### src/rtl/stopwatch_ctrl.sv
// Stopwatch control: key synchronise/debounce and the IDLE/RUN/PAUSE/FULL state machine.
// Define STOPWATCH_LAP_EN to add the lap key and the lap_freeze output.
module stopwatch_key #(
    parameter int DEBOUNCE_MS = 20
) (
    input  logic clk,
    input  logic rst_n,
    input  logic key_n,
    output logic press
);
    logic       sync_p0;
    logic       sync_p1;
    logic       level;
    logic [7:0] cnt;

    always_ff @(posedge clk or negedge rst_n) begin
        if (!rst_n) begin
            sync_p0 <= 1'b1;
            sync_p1 <= 1'b1;
            level   <= 1'b1;
            cnt     <= 8'd0;
            press   <= 1'b0;
        end else begin
            sync_p0 <= key_n;
            sync_p1 <= sync_p0;
            press   <= 1'b0;
            if (sync_p1 == level) begin
                cnt <= 8'd0;
            end else if (cnt == 8'(DEBOUNCE_MS)) begin
                // Accepting a change away from released (1) is a press.
                level <= sync_p1;
                cnt   <= 8'd0;
                press <= level;
            end else begin
                cnt <= cnt + 8'd1;
            end
        end
    end
endmodule

module stopwatch_ctrl #(
    parameter int DEBOUNCE_MS = 20
) (
    input  logic       clk,
    input  logic       rst_n,
    input  logic       key_start_n,
    input  logic       key_reset_n,
`ifdef STOPWATCH_LAP_EN
    input  logic       key_lap_n,
`endif
    input  logic       at_max,
    output logic       enable,
    output logic       reset_counter,
`ifdef STOPWATCH_LAP_EN
    output logic       lap_freeze,
`endif
    output logic [1:0] state,
    output logic       run_led
);
    typedef enum logic [1:0] {
        IDLE  = 2'b00,
        RUN   = 2'b01,
        PAUSE = 2'b10,
        FULL  = 2'b11
    } state_t;

    state_t st;
    logic   start_evt;
    logic   reset_evt;

    stopwatch_key #(.DEBOUNCE_MS(DEBOUNCE_MS)) u_key_start (
        .clk(clk), .rst_n(rst_n), .key_n(key_start_n), .press(start_evt)
    );
    stopwatch_key #(.DEBOUNCE_MS(DEBOUNCE_MS)) u_key_reset (
        .clk(clk), .rst_n(rst_n), .key_n(key_reset_n), .press(reset_evt)
    );

    always_ff @(posedge clk or negedge rst_n) begin
        if (!rst_n) begin
            st            <= IDLE;
            enable        <= 1'b0;
            reset_counter <= 1'b0;
        end else begin
            reset_counter <= 1'b0;
            // Reset outranks every other event in every state.
            if (reset_evt) begin
                st            <= IDLE;
                enable        <= 1'b0;
                reset_counter <= 1'b1;
            end else begin
                case (st)
                    IDLE: if (start_evt) begin
                        st     <= RUN;
                        enable <= 1'b1;
                    end
                    RUN: if (at_max) begin
                        st     <= FULL;
                        enable <= 1'b0;
                    end else if (start_evt) begin
                        st     <= PAUSE;
                        enable <= 1'b0;
                    end
                    PAUSE: if (start_evt) begin
                        st     <= RUN;
                        enable <= 1'b1;
                    end
                    default: ;
                endcase
            end
        end
    end

`ifdef STOPWATCH_LAP_EN
    logic lap_evt;

    stopwatch_key #(.DEBOUNCE_MS(DEBOUNCE_MS)) u_key_lap (
        .clk(clk), .rst_n(rst_n), .key_n(key_lap_n), .press(lap_evt)
    );

    // Freeze only survives while the watch stays in RUN.
    always_ff @(posedge clk or negedge rst_n) begin
        if (!rst_n) begin
            lap_freeze <= 1'b0;
        end else if (st != RUN || reset_evt || at_max || start_evt) begin
            lap_freeze <= 1'b0;
        end else if (lap_evt) begin
            lap_freeze <= ~lap_freeze;
        end
    end
`endif

    assign state   = st;
    assign run_led = enable;
endmodule

### config.mk
export PLATFORM = ihp-sg13g2
export DESIGN_NAME = stopwatch_ctrl
export DESIGN_NICKNAME = d
export VERILOG_FILES = /design/src/rtl/stopwatch_ctrl.sv
export SDC_FILE = /design/constraint.sdc
export NUM_CORES = 1
export LEC_CHECK = 0
export ABC_AREA = 1
export BUFFER_PORTS_ARGS = -buffer_cell sg13g2_buf_2
export CORE_MARGIN = 24
export CORE_UTILIZATION = 50
export DETAILED_ROUTE_END_ITERATION = 8
export PLACE_DENSITY = 0.71
export SETUP_SLACK_MARGIN = 0.02
export SLEW_MARGIN = 40
export SYNTH_ARGS = -nofsm -noshare
export SYNTH_HDL_FRONTEND = slang
export SYNTH_SLANG_ARGS = --single-unit
### constraint.sdc
create_clock -name clk -period 1.9 [get_ports clk]
set_input_delay 0.475 -clock clk [delete_from_list [all_inputs] [get_ports clk]]
set_output_delay 0.475 -clock clk [all_outputs]
set_load 0.03 [all_outputs]
==> After elaboration in Yosys (flattened, before gate mapping) <==
Cells that the tools add are included.
{ "classes": {"bitwise": 2, "addsub": 2, "n_mux": 19, "eq_ne": 8, "n_reduce_logical": 6} }
{ "op_table": {"columns": ["cell", "n"], "rows": [
  ["8-bit two-way mux", 4],
  ["8-bit by 1-bit adder with 8-bit output (second input constant)", 2],
  ["8-bit by 5-bit equality test with 1-bit output (second input constant)", 2],
  ["1-bit two-way mux", 9],
  ["2-bit two-way mux", 4],
  ["4-bit by 2-bit != test with 1-bit output (second input constant)", 1],
  ["2-bit one-hot mux with 2 select lines", 1],
  ["2-bit AND reduction", 2],
  ["3-bit by 1-bit != test with 1-bit output (second input constant)", 1],
  ["3-bit AND reduction", 1],
  ["3-bit nonzero test", 1],
  ["1-bit equality test", 2],
  ["2-bit by 1-bit equality test with 1-bit output (second input constant)", 1],
  ["2-bit equality test (second input constant)", 1],
  ["2-bit logical NOT", 1],
  ["1-bit inverter", 2],
  ["1-bit one-hot mux with 2 select lines", 1],
  ["2-bit OR reduction", 1]
]} }
{ "totals": {"output_inout_bits": 5, "register_bits": 28, "inputBits": 5} }

==> Longest topological paths before layout <==
Gate-level depths: netlist of run 1.
{ "depth": {"depth_word": 4, "ltp_mapped": 6, "mapped_depth_nobuf": 6} }

==> Modules after synthesis <==
A second synthesis of run 1 with hierarchy kept.
{ "unflattened": {"cells_unflattened": 131, "hier_area_um2": 2217.2} }
{ "modules_own_cells": {"columns": ["module", "area_each_um2", "seq_area_each_um2", "cells_per_inst", "instances"], "rows": [
  ["stopwatch_key", 925.3, 587.9, 53, 2],
  ["stopwatch_ctrl", 366.5, 196.0, 25, 1]
]} }

==> Least setup slack after synthesis of run 1 <==
No wires, ideal clock.
{ "synth_timing": {"path_kind": "input to register", "start": "input at_max", "end": "register enable", "arrival_ns": 0.844, "path_buffers": 0, "setup_time_ns": 0.129, "slack_ns": 0.926, "path_stages": 5, "required_time_ns": 1.771, "cell_sequence": "o21ai_1 -> nand3_1 -> o21ai_1 -> nand2_1 -> o21ai_1"} }
{ "synth_via": {"elab_chain_cells": 3, "word_cells_on_any_way": 5, "classes_between": "1 x eq/ne; 3 x mux; 1 x reduce/logical"} }
{ "synth_rtl": {"columns": ["item", "line", "text"], "rows": [
  ["from (decl)", "51", "input logic at_max,"],
  ["1-bit two-way mux", "96", "RUN: if (at_max) begin"],
  ["1-bit one-hot mux with 2 select lines", "91", "case (st)"],
  ["1-bit two-way mux", "86", "if (reset_evt) begin"],
  ["to (signal assigned)", "88", "enable <= 1'b0;"],
  ["to (signal assigned)", "94", "enable <= 1'b1;"],
  ["to (signal assigned)", "98", "enable <= 1'b0;"],
  ["to (decl)", "52", "output logic enable,"]
]} }
Several ways; a longest one is shown, not always the timed one.
A chain may end at the register's enable or synchronous reset.

==> Worst setup path after layout of run 1 <==
{ "layout_timing": {"start": "register st[0] (netlist: state[0])", "end": "output state[0]"} }
{ "layout_lines": {"columns": ["item", "line", "text"], "rows": [
  ["from (decl)", "67", "state_t st;"],
  ["from (signal assigned)", "80", "st <= IDLE;"],
  ["from (signal assigned)", "87", "st <= IDLE;"],
  ["from (signal assigned)", "93", "st <= RUN;"],
  ["to (decl)", "57", "output logic [1:0] state,"]
]} }
No word-level cell between the ends.

==> flow_metrics.py, run 1 <==
metrics = {
    "run": {
        "maxCapViolations": 0,
    },
    "placement": {
        "dp_hpwl_mm": 2.12,
        "place_congestion": 0.470,
        "dp_slack_ns": 0.766,
        "io_buffers": 9,
    },
    "layout": {
        "nets": 148,
        "antennaDiodeCount": 0,
        "syn_to_final_growth_pct": 6.93,
        "drive_gt1_share_pct": 14.9,
        "fill_cells": 205,
    },
    "timing": {
        "finClkSkew_ns": 0.00452,
        "rsz0062_at_grt": "false",
        "min_period_over_period_pct": 56.1,
        "min_period_ns": 1.07,
        "max_freq_ghz": 0.938,
        "fanout_violations": 0,
        "setup_tns_ns": 0,
        "slew_headroom_pct": 91.0,
        "slew_violations": 0,
        "max_slew.worst_pin.slew_ns": 0.225,
        "setup_ws_ns": 0.834,
        "setup_viol": 0,
        "hold_violations": 0,
    },
    "worst_hold_path": {
        "hold_path.class": "reg -> reg",
        "hold_depth": 0,
        "holdCritStartpoint": "u_key_start.sync_p0",
        "holdPathEnd": "u_key_start.sync_p1",
    },
    "floorplan": {
        "die-width_um": 114,
        "start_util_pct": 54.6,
        "rows": 16,
        "die_h_um": 114,
        "taps": 0,
        "core_um2": 3980,
        "num_io_pins": 10,
        "die_area_um2": 13000,
    },
    "worst_setup_path": {
        "cp.depth": 1,
        "reg2reg_from": "u_key_reset.cnt[0]",
        "critPathSlowestCell": "dfrbpq_1",
        "rr_worst_depth": 5,
        "cp-end-kind": "output port",
        "startpoint_type": "flop",
        "arrival_ns": 0.59,
        "critPathRequiredTime_ns": 1.42,
        "reg2reg_to": "u_key_reset.cnt[7]",
        "worstSetupStartpoint": "state[0]",
        "critPathKind": "reg -> out",
        "max_stage_delay_ns": 0.25,
        "path_buf_inv": 1,
        "worstPathCellList": "buf_2",
        "ff2ff_setup_slack_ns": 0.93,
        "critical_path.top_delay_family": "flip-flops",
        "cp_max_fo": 6,
    },
    "clocking": {
        "cts_tree": "done",
        "cts_sinks": 28,
        "htree_levels": 2,
        "cts.hold.buffers_added": 0,
        "insertion_delay_ns": 0.20,
        "postCtsResizedCells": 0,
        "cts_setup_buffers": 0,
        "clockBufferDepth": 2,
        "numCtsBuffers": 5,
        "clkTransAtPathRegs_ns": 0.07,
        "cts_root_buffer": "buf_2",
    },
    "logic_synthesis": {
        "synth_cell_types": 17,
        "synth_seq_cells": 28,
        "syn_nets": 129,
        "synthesis.area_um2": 2170,
        "syn_avg_cell_area_um2": 17.5,
        "synthCells": 124,
        "seq_area_frac_synth_pct": 63.2,
        "yosysWarnings": 1,
    },
    "drt": {
        "drc_errors": 0,
        "firstDrtPassIters": 4,
        "via_per_inst": 5.94,
        "wl_metal3_mm": 1.35,
        "ant_nets": 0,
        "routed_wirelength_mm": 2.66,
        "vias": 838,
        "route.metal4.wl_um": 13,
        "wl_metal2_mm": 1.29,
        "routedWlPerCell_um": 18.8,
        "drt_iter0_drc": 55,
    },
    "power": {
        "cellLeakagePower_nw": 115,
        "p_per_area_nw_per_um2": 481,
        "peakVddDrop_uv": 2580,
    },
    "grt": {
        "first_global_vias": 841,
        "grt_first_pass_wirelength_mm": 4.46,
        "grt_antenna_before_repair": 0,
        "overflow": 0,
        "grt_max_degree": 9,
        "grtUsageTotal_pct": 3.06,
    },
    "outcome": {
        "outcome": "finished clean",
    },
}
==> state kept, by name (all words and copies together) (netlist names) <==
signal	flops
enable	1
reset_counter	1
state	2
u_key_reset.cnt	8
u_key_reset.level	1
u_key_reset.press	1
u_key_reset.sync_p0	1
u_key_reset.sync_p1	1
u_key_start.cnt	8
u_key_start.level	1
u_key_start.press	1
u_key_start.sync_p0	1
u_key_start.sync_p1	1
==> cells in the mapped netlist (all sizes together) <==
| library cell | instances | share of area, % |
|---|---|---|
| nor3 | 12 | 5.7 |
| xor2 | 2 | 1.3 |
| nand2b | 5 | 2.6 |
| a21oi | 1 | 0.42 |
| buf | 1 | 0.33 |
| nand2 | 14 | 4.7 |
| nor2b | 5 | 2.4 |
| o21ai | 8 | 3.3 |
| dfrbpq | 28 | 63 |
| nor4 | 4 | 2.0 |
| nor2 | 16 | 5.3 |
| nand4 | 2 | 1.0 |
| nand3 | 7 | 2.9 |
| inv | 19 | 4.8 |
==> worst reg2reg max path, delay by kind of cell (launching register included) <==
| family | cells | stage delay [ns] |
|---|---|---|
| flip-flops | 1 | 0.23 |
| AND/OR/NAND/NOR | 5 | 0.63 |
==> cells by family after synthesis <==
kind of cell | share of synthesized area, %
AND/OR/NAND/NOR | 26.6
AO/OA/AOI/OAI | 3.76
flip-flops | 63.2
buffers and inverters | 5.10
XOR/XNOR | 1.34
==> worst max-delay path by stage <==
stage	slack [ns]	to
finish	0.83	state[0]
global route	0.77	state[0]
CTS	0.81	state[0]
detailed placement	0.77	state[0]
global placement	0.82	u_key_start.cnt[3]
floorplan	0.93	enable
==> stage by stage <==
step	std cells	total power, mW	instance area [µm²]	utilization [%]	hold slack (ns)
after global placement	136	0.971	2280	57.3	0.184
after detailed placement	136	0.977	2280	57.3	0.185
after CTS	141	1.12	2320	58.4	0.206
after global routing	141	1.16	2320	58.4	0.215
final	141	1.12	2320	58.4	0.200
after floorplan	124	0.931	2170	-	0.184
==> where the power goes <==
part | switching [mW] | internal, mW
Combinational | 0.0766 | 0.0376
Clock | 0.104 | 0.0529
Sequential | 0.0190 | 0.827
==> final cells by class <==
| type | instances | area, µm² | share of cell area [%] |
|---|---|---|---|
| clock buffers | 5 | 45.4 | 1.95 |
| inverters | 19 | 103 | 4.45 |
| multi-input cells | 76 | 689 | 29.7 |
| flip-flops and latches | 28 | 1370 | 59.1 |
| repair buffers | 13 | 112 | 4.84 |
==> layer usage <==
layer | part of all wire, % | global-route usage, %
Metal2 | 49 | 6.98
Metal3 | 51 | 5.44
Metal4 | 0.49 | 0
Metal5 | 0 | 0
==> placed cells by master (no fill, tap or decap) <==
cell	n
dfrbpq_1	28
inv_1	19
nor2_1	16
buf_2	15
nand2_1	14
nor3_1	10
o21ai_1	8
nand3_1	7
nor4_1	4
nor2b_1	3
nand2b_1	3
buf_1	3
xor2_1	2
nor3_2	2
nand4_1	2
nand2b_2	2
nor2b_2	2
a21oi_1	1
Power figures use the tool's default switching activity.
==> inputs of run 2 (changes only) <==
--- a/config.mk
+++ b/config.mk
@@ -10,7 +10,7 @@
 export CORE_MARGIN = 24
 export CORE_UTILIZATION = 50
 export DETAILED_ROUTE_END_ITERATION = 8
-export PLACE_DENSITY = 0.71
+export PLACE_DENSITY = 0.74
 export SETUP_SLACK_MARGIN = 0.02
 export SLEW_MARGIN = 40
 export SYNTH_ARGS = -nofsm -noshare
==> constraint.sdc (replaced) <==
create_clock -name clk -period 0.96 [get_ports clk]
set_input_delay 0.24 -clock clk [delete_from_list [all_inputs] [get_ports clk]]
set_output_delay 0.24 -clock clk [all_outputs]
set_load 0.03 [all_outputs]
==> run 2 against run 1 <==
Effect of this change: clock skew rose by 0.0048 ns; sequential power rose by 99%; worst setup slack got worse by 0.81 ns; sequential cell count did not move; critical path type is now reg -> reg; critical endpoint is now u_key_reset.cnt[7]; largest cell class unchanged; highest routed layer unchanged.
==> flow_metrics.py, run 2 (synthesized netlist as in run 1, its figures left out) <==
metrics = {
    "floorplan": {
        "core_um2": 3980,
        "num_io_pins": 10,
        "rows": 16,
        "die-width_um": 114,
        "die_area_um2": 13000,
        "taps": 0,
        "die_h_um": 114,
        "start_util_pct": 54.6,
    },
    "worst_setup_path": {
        "reg2reg_to": "u_key_reset.cnt[7]",
        "critPathRequiredTime_ns": 1.06,
        "critPathSlowestCell": "dfrbpq_2",
        "critPathKind": "reg -> reg",
        "rr_worst_depth": 5,
        "arrival_ns": 1.04,
        "critical_path.top_delay_family": "simple AND/OR/NAND/NOR gates",
        "startpoint_type": "flop",
        "cp-end-kind": "flop",
        "crit_top_cell": "nand3_1",
        "ff2ff_setup_slack_ns": 0.02,
        "worstPathCellList": "nand3_1, nor3_2, nand3_1, nand2b_2, nor2b_2",
        "cp_max_fo": 4,
        "path_buf_inv": 0,
        "reg2reg_from": "u_key_reset.cnt[0]",
        "max_stage_delay_ns": 0.21,
    },
    "grt": {
        "grt_first_pass_wirelength_mm": 4.94,
        "grt_antenna_before_repair": 0,
        "overflow": 0,
        "grtUsageTotal_pct": 3.45,
        "first_global_vias": 866,
        "grt_max_degree": 9,
    },
    "clocking": {
        "cts_root_buffer": "buf_2",
        "clockBufferDepth": 2,
        "cts_sinks": 28,
        "numCtsBuffers": 5,
        "htree_levels": 2,
        "cts_tree": "done",
        "insertion_delay_ns": 0.21,
        "clkTransAtPathRegs_ns": 0.08,
    },
    "timing": {
        "max_slew.worst_pin.slew_ns": 0.186,
        "hold_violations": 0,
        "min_period_over_period_pct": 97.9,
        "slew_violations": 0,
        "max_freq_ghz": 1.06,
        "fanout_violations": 0,
        "min_period_ns": 0.939,
        "rsz0062_at_grt": "true",
        "finClkSkew_ns": 0.00928,
        "fin_hold_ws_ns": 0.135,
        "setup_viol": 0,
        "slew_headroom_pct": 92.6,
    },
    "layout": {
        "drive_gt1_share_pct": 20.4,
        "final_common_cell": "dfrbpq_1",
        "nets": 159,
        "antennaDiodeCount": 0,
        "final_cells": 152,
        "fill_cells": 205,
        "utilization_pct": 61.7,
        "finalInstanceArea_um2": 2450,
        "layout_common_cells": "22 x dfrbpq_1, 19 x inv_1, 16 x nor2_1",
        "syn_to_final_growth_pct": 12.9,
    },
    "worst_hold_path": {
        "holdCritStartpoint": "key_reset_n",
        "hold_depth": 2,
        "holdPathEnd": "u_key_reset.sync_p0",
        "hold_path.class": "in -> reg",
    },
    "placement": {
        "dp_cells": 137,
        "place_area_um2": 2280,
        "io_buffers": 9,
        "dp_hpwl_mm": 2.12,
        "place_congestion": 0.470,
    },
    "power": {
        "p_per_area_nw_per_um2": 912,
        "cellLeakagePower_nw": 107,
        "peakVddDrop_uv": 7040,
    },
    "drt": {
        "routed_wirelength_mm": 3.11,
        "vias": 888,
        "drt_iter0_drc": 54,
        "ant_nets": 0,
        "via_per_inst": 5.84,
        "routedWlPerCell_um": 20.4,
        "firstDrtPassIters": 3,
        "drc_errors": 0,
    },
    "run": {
        "maxCapViolations": 0,
    },
    "outcome": {
        "outcome": "finished clean",
    },
}
run 2: cell count changes in the layout (fill, tap and decap cells not counted), sizes merged:
cell | previous run | this run
buf | 18 | 29
run 2: per-stage QoR:
| step | total power, mW | setup TNS [ns] | setup WS (ns) |
|---|---|---|---|
| after floorplan | 1.84 | 0 | 0.124 |
| after global placement | 1.92 | 0 | 0.0860 |
| after detailed placement | 1.93 | 0 | 0.0223 |
| after CTS | 2.24 | 0 | 0.0239 |
| after global routing | 2.32 | -0.0451 | -0.0228 |
| final | 2.24 | 0 | 0.0206 |
run 2: what timing repair did:
item                       CTS  global route
hold endpoints to repair     0             0
pin swaps                    3             5
gates resized for setup      0             9
setup endpoints to repair    3             6
hold buffers                 0             0
setup buffers                2             8
run 2: how the worst max path moves through the flow:
| stage | cells past startpoint | startpoint | end | slack, ns |
|---|---|---|---|---|
| floorplan | 6 | state[1] | enable | 0.12 |
| global placement | 5 | u_key_start.cnt[0] | u_key_start.cnt[7] | 0.09 |
| detailed placement | 5 | u_key_reset.cnt[0] | u_key_reset.cnt[7] | 0.02 |
| CTS | 6 | u_key_start.cnt[0] | u_key_start.cnt[7] | 0.02 |
| global route | 6 | u_key_start.cnt[2] | u_key_start.cnt[7] | -0.02 |
| finish | 5 | u_key_reset.cnt[0] | u_key_reset.cnt[7] | 0.02 |
run 2: per-layer routing:
metal	up-vias	track usage [%]	wire, µm
Metal1	479	-	-
Metal5	-	0	0
Metal2	399	8.43	1680
Metal4	0	0	43
Metal3	10	5.69	1390
run 2: worst register-to-register path: stages, from the launching register on:
cell and delay (ns):
dfrbpq_2 0.21, nand3_1 0.15, nor3_2 0.17, nand3_1 0.15
nand2b_2 0.05, nor2b_2 0.09
run 2: area by class of cell:
type	count	area [µm²]	share of cell area, %
flip-flops and latches	28	1380	56.4
multi-input cells	76	722	29.4
repair buffers	24	200	8.14
inverters	19	103	4.22
clock buffers	5	45.4	1.85
run 2: power by group:
part / switching (mW) / internal, mW / total, mW
Clock: 0.226 / 0.105 / 0.332
Sequential: 0.0363 / 1.64 / 1.68
Combinational: 0.152 / 0.0781 / 0.230
